$ cat config.mk
export PLATFORM = asap7
export DESIGN_NAME = stream_arb2
export DESIGN_NICKNAME = d
export VERILOG_FILES = /design/src/rtl/stream_arb2.sv
export SDC_FILE = /design/constraint.sdc
export NUM_CORES = 1
export LEC_CHECK = 0
export ABC_AREA = 0
export BUFFER_PORTS_ARGS = -buffer_cell BUFx4_ASAP7_75t_R
export CORE_MARGIN = 1
export CORE_UTILIZATION = 24
export CORNER = BC
export DETAILED_ROUTE_END_ITERATION = 7
export GPL_ROUTABILITY_DRIVEN = 0
export PLACE_DENSITY_LB_ADDON = 0.15
export SYNTH_ARGS = -nofsm -noshare
export SYNTH_HDL_FRONTEND = slang
export SYNTH_SLANG_ARGS = --single-unit
$ cat constraint.sdc
# times in ps, capacitances in fF
create_clock -name i_clk -period 440 [get_ports i_clk]
set_clock_uncertainty 15 [all_clocks]
set_input_delay 44 -clock i_clk [delete_from_list [all_inputs] [get_ports i_clk]]
set_output_delay 44 -clock i_clk [all_outputs]
set_load 1 [all_outputs]
$ cat src/rtl/stream_arb2.sv
// stream_arb2: two-input round-robin stream arbiter with packet locking.
// Output is a single register stage. o_sel names the source input and
// drives the select of the downstream two-way mux.
module stream_arb2 #(
    parameter int WIDTH = 16
) (
    input  logic             i_clk,
    input  logic             i_rst,
    input  logic             i_valid_0,
    input  logic [WIDTH-1:0] i_data_0,
    input  logic             i_last_0,
    output logic             o_ready_0,
    input  logic             i_valid_1,
    input  logic [WIDTH-1:0] i_data_1,
    input  logic             i_last_1,
    output logic             o_ready_1,
    output logic             o_valid,
    output logic [WIDTH-1:0] o_data,
    output logic             o_last,
    output logic             o_sel,
    input  logic             i_ready
);

    typedef enum logic [1:0] {
        IDLE   = 2'd0,
        LOCK_0 = 2'd1,
        LOCK_1 = 2'd2
    } state_t;

    state_t           state_q, state_d;
    logic             ptr_q, ptr_d;       // input that wins the next tie
    logic             o_valid_q, o_valid_d;
    logic [WIDTH-1:0] o_data_q, o_data_d;
    logic             o_last_q, o_last_d;
    logic             o_sel_q, o_sel_d;

    logic             grant;
    logic             load_en;
    logic             g_valid;
    logic             g_last;
    logic [WIDTH-1:0] g_data;
    logic             xfer;

    // Grant selection: locked input wins outright, otherwise single
    // requester wins, otherwise the pointer decides (also with no requests).
    always_comb begin
        grant = ptr_q;
        unique case (state_q)
            LOCK_0: grant = 1'b0;
            LOCK_1: grant = 1'b1;
            default: begin
                if (i_valid_0 && !i_valid_1)
                    grant = 1'b0;
                else if (i_valid_1 && !i_valid_0)
                    grant = 1'b1;
                else
                    grant = ptr_q;
            end
        endcase
    end

    // The output register can take a new beat when empty or draining.
    assign load_en   = !o_valid_q || i_ready;
    assign o_ready_0 = load_en && (grant == 1'b0);
    assign o_ready_1 = load_en && (grant == 1'b1);

    assign g_valid = grant ? i_valid_1 : i_valid_0;
    assign g_last  = grant ? i_last_1  : i_last_0;
    assign g_data  = grant ? i_data_1  : i_data_0;
    assign xfer    = load_en && g_valid;

    // Arbiter next state: only a granted transfer moves the FSM or pointer.
    always_comb begin
        state_d = state_q;
        ptr_d   = ptr_q;
        if (xfer) begin
            if (g_last) begin
                state_d = IDLE;
                ptr_d   = !grant;
            end else begin
                state_d = grant ? LOCK_1 : LOCK_0;
            end
        end
    end

    // Output register next value: load on transfer, drop valid on an empty
    // load slot, hold everything while stalled.
    always_comb begin
        o_valid_d = o_valid_q;
        o_data_d  = o_data_q;
        o_last_d  = o_last_q;
        o_sel_d   = o_sel_q;
        if (load_en) begin
            o_valid_d = xfer;
            if (xfer) begin
                o_data_d = g_data;
                o_last_d = g_last;
                o_sel_d  = grant;
            end
        end
    end

    // State and output flops; reset drops any held beat.
    always_ff @(posedge i_clk or posedge i_rst) begin
        if (i_rst) begin
            state_q   <= IDLE;
            ptr_q     <= 1'b0;
            o_valid_q <= 1'b0;
            o_data_q  <= '0;
            o_last_q  <= 1'b0;
            o_sel_q   <= 1'b0;
        end else begin
            state_q   <= state_d;
            ptr_q     <= ptr_d;
            o_valid_q <= o_valid_d;
            o_data_q  <= o_data_d;
            o_last_q  <= o_last_d;
            o_sel_q   <= o_sel_d;
        end
    end

    assign o_valid = o_valid_q;
    assign o_data  = o_data_q;
    assign o_last  = o_last_q;
    assign o_sel   = o_sel_q;

endmodule

==> flow_metrics.env, run 1 <==
export IMPL_cts_hold_buffers=0
export IMPL_max_stage_delay_ps=57
export IMPL_yosysTopAreaCell="DFFASRHQNx1"
export IMPL_start_kind="flop"
export IMPL_final_cell_mix="59 x BUFx4, 37 x OA211x2, 26 x INVx1"
export IMPL_power_density_nw_per_um2=16600
export IMPL_io_buffers=59
export IMPL_cp_required_ps=381
export IMPL_drtIter0Drc=38
export IMPL_seq_area_frac_synth_pct=35.7
export IMPL_grt_use_total_pct=5.58
export IMPL_grt_pass1_wl_microns=949
export IMPL_maxSlewViolCount=0
export IMPL_max_cap_violations=0
export IMPL_setup_violations=0
export IMPL_vias_per_cell=6.18
export IMPL_relSlewSlack_pct=54.0
export IMPL_area_growth_pct=33.9
export IMPL_num_vias=1855
export IMPL_ys_warn_count=1
export IMPL_syn_mean_instance_area_sq_um=0.149
export IMPL_io_pins=60
export IMPL_fillers=482
export IMPL_status="completed"
export IMPL_fmax_ghz=3.55
export IMPL_grt_max_degree=23
export IMPL_totalNegativeSetupSlack_ps=0
export IMPL_die_x_microns=11.9
export IMPL_synth_seq_cells=22
export IMPL_postCtsSetupBuffers=0
export IMPL_cts_tree="done"
export IMPL_die_area_sq_um=141
export IMPL_cpLargestDelayFamily="flip-flops"
export IMPL_grt_pass1_vias=1847
export IMPL_hold_violations=0
export IMPL_layout_commonest_cell="BUFx4"
export IMPL_clk_path_buf_depth=2
export IMPL_hp_class="in -> reg"
export IMPL_peakVddDrop_uv=3150
export IMPL_ys_top_cells_by_area="DFFASRHQNx1 36%, OA211x2 18%, OA31x2 17%"
export IMPL_drc=0
export IMPL_tightest_slew_ps=147
export IMPL_dr_pass1_iters=4
export IMPL_cp_slowest_cell="DFFASRHQNx1"
export IMPL_synth_distinct_cells=25
export IMPL_cts_inserted_buffers=3
export IMPL_syn_inst=157
export IMPL_coreArea_sq_um=95.5
export IMPL_globalRouteOverflowTotal=0
export IMPL_cts_root_buf="BUFx2"
export IMPL_period_minus_slack_ps=282
export IMPL_rows=36
export IMPL_worstPathMaxFanout=18
export IMPL_rsz0062_at_grt="false"
export IMPL_leakage_nw=14.5
export IMPL_ant_nets=0
export IMPL_place_hpwl_microns=447
export IMPL_cp_cell_sequence="INVx1 > NAND2x1 > OA211x2 > BUFx4"
export IMPL_ctsResizeCount=0
export IMPL_min_period_over_period_pct=64.0
export IMPL_cts_reportedPaths_clkPinSlew_ps=32
export IMPL_synth_area_sq_um=23.4
export IMPL_critPathArrivalTime_ps=223
export IMPL_clk_latency_ps=37
export IMPL_h_tree_depth=1
export IMPL_diodes=0
export IMPL_drive_above_1_share_pct=56.1
export IMPL_crit_path_end_kind="output pin"
export IMPL_dieHeight_microns=11.9
export IMPL_path_class="reg -> out"
export IMPL_wl_per_cell_microns=2.12
export IMPL_fin_nets=268
export IMPL_cts_sink_count=22
export IMPL_synth_top_area_share_pct=35.7
export IMPL_routed_wl_microns=637
export IMPL_start_util_pct=24.5
export IMPL_hold_ws_ps=10.9
export IMPL_rrSetupSlack_ps=198
export IMPL_critPathBufInv=2
==> where the power goes <==
group / internal [mW] / switching, mW
registers: 0.131 / 0.0166
clock network: 0.0107 / 0.0260
logic: 0.189 / 0.147
total: 0.330 / 0.189
==> metrics by stage <==
stage / instances / total power, mW / worst slack (ps) / instance area, sq um / util (%)
detailed placement: 296 / 0.489 / 193 / 31.0 / 32.4
CTS: 300 / 0.524 / 158 / 31.3 / 32.7
floorplan: 178 / 0.402 / 244 / 24.3 / -
finish: 300 / 0.520 / 158 / 31.3 / 32.7
global route: 300 / 0.541 / 150 / 31.3 / 32.7
global placement: 296 / 0.489 / 194 / 31.0 / 32.4
==> layout make-up <==
cell class                 instances  area [sq um]  share of cell area (%)
clock buffer                       3         0.219                   0.699
inverter                          27          1.21                    3.87
tap                               72          2.10                    6.71
multi-input combinational         94          12.3                    39.5
sequential                        22          8.34                    26.7
tie                               22         0.962                    3.08
timing repair buffer              59          6.02                    19.3
clock inverter                     1        0.0729                   0.233
==> cell families after synthesis <==
| logic type | share of synthesized area [%] |
|---|---|
| adder cells (fa/ha/maj) | 0.562 |
| other | 0.187 |
| flip-flops | 35.7 |
| buffers and inverters | 11.2 |
| AO/OA/AOI/OAI | 48.9 |
| AND/OR/NAND/NOR | 3.43 |
==> sequential cells by signal, summed over array words and instances (netlist names) <==
| register | cells |
|---|---|
| o_data | 16 |
| o_last | 1 |
| o_sel | 1 |
| o_valid | 1 |
| ptr_q | 1 |
| state_q | 2 |
==> Yosys cell counts, drive strengths merged <==
master / n
AND2: 1
AO22: 1
AO31: 1
TIEHI: 1
AND3: 1
DFFASRHQN: 22
NAND2: 4
AO21: 20
OR3: 1
AOI21: 3
AO32: 2
AO221: 1
INV: 27
BUF: 13
OA31: 18
OA22: 1
MAJ: 1
AOI22: 1
OA211: 37
OR2: 1
==> worst register-to-register path, stage by stage (launching register included) <==
cell         delay, ps
DFFASRHQNx1         56
INVx1               23
OA31x2              42
NAND2x2             52
OA31x2              42
==> routing by layer <==
metal	vias to the layer above	routed length [microns]	GRT usage [%]
M4	35	46	1.92
M1	702	-	-
M6	0	0	0
M7	-	0	0
M3	99	317	12.0
M2	1019	237	11.4
M5	0	35	1.72
==> worst paths after layout <==
check | to | start | depth (start not counted)
setup / recovery | o_ready_0 | state_q[1] | 4
hold / removal | o_sel | i_valid_1 | 3
setup reg to reg | o_data[1] | state_q[1] | 4
hold reg to reg | o_sel | o_sel | 2
max in group asynchronous | o_data[10] | i_rst | 2
min in group asynchronous | o_data[6] | i_rst | 2
Power figures use the tool's default switching activity.
==> inputs of run 2 (changes only) <==
Clock period 440 ps to 260 ps, I/O delays scaled along.
==> run 2 against run 1 <==
Compared with the run above:
- final cell count grew 3.0%
- clock power increased by 66%
- clock-buffer cell count unchanged
- non-clock buffer count is 9 higher
- sequential power increased by 69%
- register-to-register slack got worse by 180 ps
- critical path depth is the same
- worst hold slack got worse by 2.8 ps
- global-route usage about the same
- sequential cell count unchanged
- highest routed layer unchanged
==> flow_metrics.env, run 2 (synthesis gave the netlist of run 1 again) <==
export IMPL_status="completed"
export IMPL_critPathBufInv=2
export IMPL_use_m4_pct=2.27
export IMPL_period_minus_slack_ps=252
export IMPL_cts_tree="done"
export IMPL_hold_violations=0
export IMPL_top_usage_layer="M3"
export IMPL_peakVddDrop_uv=5290
export IMPL_area_growth_pct=36.9
export IMPL_cts_root_buf="BUFx2"
export IMPL_start_util_pct=24.5
export IMPL_cts_reportedPaths_clkPinSlew_ps=30
export IMPL_worstPathMaxFanout=18
export IMPL_grt_use_m3_pct=11.6
export IMPL_maxSlewViolCount=0
export IMPL_grt_use_total_pct=5.56
export IMPL_drc=0
export IMPL_path_class="reg -> out"
export IMPL_fmax_ghz=3.97
export IMPL_routed_wl_microns=636
export IMPL_crit_path_end_kind="output pin"
export IMPL_wl_per_cell_microns=2.06
export IMPL_clk_path_buf_depth=2
export IMPL_cp_slowest_cell="DFFASRHQNx1"
export IMPL_setup_violations=0
export IMPL_max_stage_delay_ps=56
export IMPL_critPathArrivalTime_ps=211
export IMPL_power_density_nw_per_um2=27900
export IMPL_cts_inserted_buffers=3
export IMPL_max_cap_violations=0
export IMPL_rows=36
export IMPL_layout_setup_ws_ps=8.31
export IMPL_drtIter0Drc=49
export IMPL_dieHeight_microns=11.9
export IMPL_fin_nets=277
export IMPL_drive_above_1_share_pct=57.8
export IMPL_largest_reg_flops=16
export IMPL_relSlewSlack_pct=55.6
export IMPL_tightest_slew_ps=142
export IMPL_grt_max_degree=23
export IMPL_clk_latency_ps=36
export IMPL_hp_class="in -> reg"
export IMPL_dr_pass1_iters=4
export IMPL_cp_required_ps=219
export IMPL_pre_cts_slack_ps=27.5
export IMPL_io_pins=60
export IMPL_rsz0062_at_grt="false"
export IMPL_grt_pass1_vias=1908
export IMPL_die_area_sq_um=141
export IMPL_h_tree_depth=1
export IMPL_coreArea_sq_um=95.5
export IMPL_io_buffers=59
export IMPL_cpLargestDelayFamily="compound AO/OA/AOI/OAI gates"
export IMPL_grt_pass1_wl_microns=951
export IMPL_final_cell_mix="59 x BUFx4, 37 x OA211x2, 26 x INVx1"
export IMPL_layout_commonest_cell="BUFx4"
export IMPL_cts_sink_count=22
export IMPL_leakage_nw=15.0
export IMPL_die_x_microns=11.9
export IMPL_num_vias=1912
export IMPL_globalRouteOverflowTotal=0
export IMPL_place_hpwl_microns=458
export IMPL_use_m2_pct=11.4
export IMPL_totalNegativeSetupSlack_ps=0
export IMPL_ctsResizeCount=0
export IMPL_cp_cell_sequence="INVx1 > AO22x2 > OA211x2 > BUFx4"
export IMPL_hold_ws_ps=8.12
export IMPL_min_period_over_period_pct=96.8
export IMPL_vias_per_cell=6.19
export IMPL_total_power_mw=0.892
export IMPL_utilization_pct=33.5
export IMPL_ant_nets=0
export IMPL_diodes=0
export IMPL_start_kind="flop"
run 2: area by class of cell:
class / count / area [sq um]
clock buffers: 3 / 0.219
multi-input cells: 94 / 12.3
fillers: 494 / 63.6
flip-flops and latches: 22 / 8.34
inverters: 27 / 1.21
repair buffers: 68 / 6.72
well taps: 72 / 2.10
clock inverters: 1 / 0.0729
tie cells: 22 / 0.962
run 2: layer usage:
metal / share of wire (%) / vias to the layer above / wire length [microns]
M1: - / 720 / -
M2: 38 / 1044 / 239
M3: 47 / 113 / 301
M4: 9.4 / 35 / 60
M5: 5.3 / 0 / 34
M6: 0 / 0 / 0
M7: 0 / - / 0
run 2: path summary, 6_finish.rpt:
kind / from / end / slack [ps] / cells after the start
min in group asynchronous: i_rst / o_data[1] / 11 / 2
max in group asynchronous: i_rst / ptr_q / 196 / 2
min: i_last_1 / state_q[1] / 8 / 4
min reg2reg: o_sel / o_sel / 46 / 3
max reg2reg: state_q[0] / state_q[0] / 13 / 5
max: state_q[1] / o_ready_1 / 8 / 4
run 2: what timing repair did:
item / CTS / global route
setup buffers: 0 / 1
setup endpoints to repair: 0 / 1
hold buffers: 6 / 0
endpoints found under the hold margin: 4 / 0
run 2: worst reg2reg max path: stages, from the launching register on:
cell	delay [ps]
DFFASRHQNx1	61
INVx3	12
OR3x4	47
NAND2x2	51
AO32x2	39
BUFx2	14
run 2: report_power, final:
part / total [mW] / switching, mW / internal, mW
clock: 0.0609 / 0.0428 / 0.0181
sequential: 0.249 / 0.0275 / 0.222
combinational: 0.582 / 0.251 / 0.331
run 2: stage by stage:
stage / cells / cell area [sq um]
2_1_floorplan: 178 / 24.3
3_3_place_gp: 298 / 31.2
3_5_place_dp: 298 / 31.2
4_1_cts: 308 / 31.9
5_1_grt: 309 / 32.0
6_report: 309 / 32.0
==> inputs of run 3 (changes only) <==
--- a/config.mk
+++ b/config.mk
@@ -13,4 +13,5 @@
 export DETAILED_ROUTE_END_ITERATION = 7
 export GPL_ROUTABILITY_DRIVEN = 0
+export GPL_TIMING_DRIVEN = 0
 export PLACE_DENSITY_LB_ADDON = 0.15
 export SYNTH_ARGS = -nofsm -noshare
--- a/constraint.sdc
+++ b/constraint.sdc
@@ -4,3 +4,3 @@
 set_input_delay 26 -clock i_clk [delete_from_list [all_inputs] [get_ports i_clk]]
 set_output_delay 26 -clock i_clk [all_outputs]
-set_load 1 [all_outputs]
+set_load 0.5 [all_outputs]
==> run 3 against run 2 <==
Compared with the run above:
- sequential cell count unchanged
- die area did not move
- global-route usage is essentially flat
- core utilization increased by 1.2 points
- via count up 1.3%
- final cell count up 2.9%
- highest routed layer unchanged
==> flow_metrics.env, run 3 (synthesis gave the netlist of run 1 again) <==
export IMPL_hold_violations=0
export IMPL_hold_ws_ps=1.22
export IMPL_rrSetupSlack_ps=40
export IMPL_clk_latency_ps=37
export IMPL_cts_root_buf="BUFx2"
export IMPL_setup_violations=0
export IMPL_fin_nets=286
export IMPL_area_growth_pct=41.7
export IMPL_io_buffers=57
export IMPL_totalNegativeSetupSlack_ps=0
export IMPL_h_tree_depth=1
export IMPL_routed_wl_microns=634
export IMPL_cts_sink_count=22
export IMPL_min_period_over_period_pct=92.7
export IMPL_period_minus_slack_ps=241
export IMPL_leakage_nw=16.2
export IMPL_tightest_slew_ps=147
export IMPL_wl_m2_microns=252
export IMPL_wl_per_cell_microns=1.99
export IMPL_max_stage_delay_ps=56
export IMPL_grt_use_total_pct=5.54
export IMPL_power_density_nw_per_um2=27800
export IMPL_crit_path_end_kind="output pin"
export IMPL_grt_pass1_vias=1946
export IMPL_grt_pass1_wl_microns=958
export IMPL_status="completed"
export IMPL_cp_required_ps=219
export IMPL_start_kind="flop"
export IMPL_dr_pass1_iters=3
export IMPL_cts_tree="done"
export IMPL_globalRouteOverflowTotal=0
export IMPL_drive_above_1_share_pct=59.3
export IMPL_rows=36
export IMPL_die_area_sq_um=141
export IMPL_wl_m4_microns=43
export IMPL_cts_reportedPaths_clkPinSlew_ps=29
export IMPL_largest_reg_flops=16
export IMPL_max_cap_violations=0
export IMPL_register_area_sq_um=8.34
export IMPL_cp_cell_sequence="INVx1 > NAND2x1 > OA211x2 > BUFx4"
export IMPL_rsz0062_at_grt="false"
export IMPL_die_x_microns=11.9
export IMPL_peakVddDrop_uv=5030
export IMPL_io_pins=60
export IMPL_cts_inserted_buffers=3
export IMPL_grt_max_degree=23
export IMPL_fmax_ghz=4.15
export IMPL_timing_rr_start="state_q[0]"
export IMPL_place_hpwl_microns=464
export IMPL_diodes=0
export IMPL_coreArea_sq_um=95.5
export IMPL_dieHeight_microns=11.9
export IMPL_layout_setup_ws_ps=18.9
export IMPL_final_cell_mix="57 x BUFx4, 37 x OA211x2, 26 x INVx1"
export IMPL_pre_cts_slack_ps=52.9
export IMPL_clk_path_buf_depth=2
export IMPL_maxSlewViolCount=0
export IMPL_worstPathMaxFanout=9
export IMPL_ant_nets=0
export IMPL_layout_commonest_cell="BUFx4"
export IMPL_start_util_pct=24.5
export IMPL_final_design_area_no_fill_sq_um=33.1
export IMPL_path_class="reg -> out"
export IMPL_relSlewSlack_pct=54.0
export IMPL_wl_m3_microns=305
export IMPL_critPathArrivalTime_ps=200
export IMPL_fillers=518
export IMPL_drtIter0Drc=42
export IMPL_hp_class="in -> reg"
export IMPL_num_vias=1937
export IMPL_vias_per_cell=6.09
export IMPL_multi_input_area_sq_um=12.3
export IMPL_total_power_mw=0.919
export IMPL_hp_start="i_valid_1"
export IMPL_postPlaceCellArea_sq_um=32.2
export IMPL_setup_worst_path_start="state_q[1]"
export IMPL_cp_slowest_cell="DFFASRHQNx1"
export IMPL_drc=0
-- run 3: changes by cell type in the layout (fill, tap and decap cells not counted) --
cell	delta
BUFx2	+6
BUFx3	-1
BUFx8	+1
INVx3	-1
BUFx4	-2
BUFx6f	+6
-- run 3: report_power, final --
part | switching [mW] | internal (mW)
Combinational | 0.242 | 0.350
Sequential | 0.0282 | 0.222
Clock | 0.0433 | 0.0331
-- run 3: worst paths after layout --
check                      cells after the start         end
max reg2reg                                    7  state_q[0]
max in group asynchronous                      2       o_sel
max                                            4   o_ready_0
min reg2reg                                    3       o_sel
min in group asynchronous                      2  o_data[12]
min                                            3  state_q[1]
-- run 3: worst max-delay path, delay by kind of cell, from the launching register on --
kind            cells  cell delay [ps]
simple gates        1               25
flops               1               56
buf+inv             2               44
compound gates      1               38
-- run 3: layout make-up --
cell class / count / share of cell area [%]
tie: 22 / 2.91
sequential: 22 / 25.2
buffer: 13 / 4.27
clock buffer: 4 / 1.19
multi-input combinational: 94 / 37.3
tap: 72 / 6.34
inverter: 27 / 3.66
timing repair buffer: 64 / 19.1
-- run 3: stage by stage --
step,utilization (%),cells
floorplan,-,178
global placement,33.7,307
detailed placement,33.7,307
CTS,34.6,318
global route,34.6,318
finish,34.6,318
-- run 3: timing repair --
item                                   4_1_cts  5_1_grt
endpoints found under the hold margin        4        0
setup buffers                                0        0
hold buffers                                 7        0
resized for setup                            0        0
-- run 3: layer usage --
| metal | global-route usage (%) | up-vias | part of all wire, % |
|---|---|---|---|
| M1 | - | 738 | - |
| M2 | 11.9 | 1070 | 40 |
| M3 | 11.4 | 92 | 48 |
| M4 | 1.83 | 37 | 6.8 |
| M5 | 1.90 | 0 | 5.2 |
| M6 | 0 | 0 | 0 |
| M7 | 0 | - | 0 |
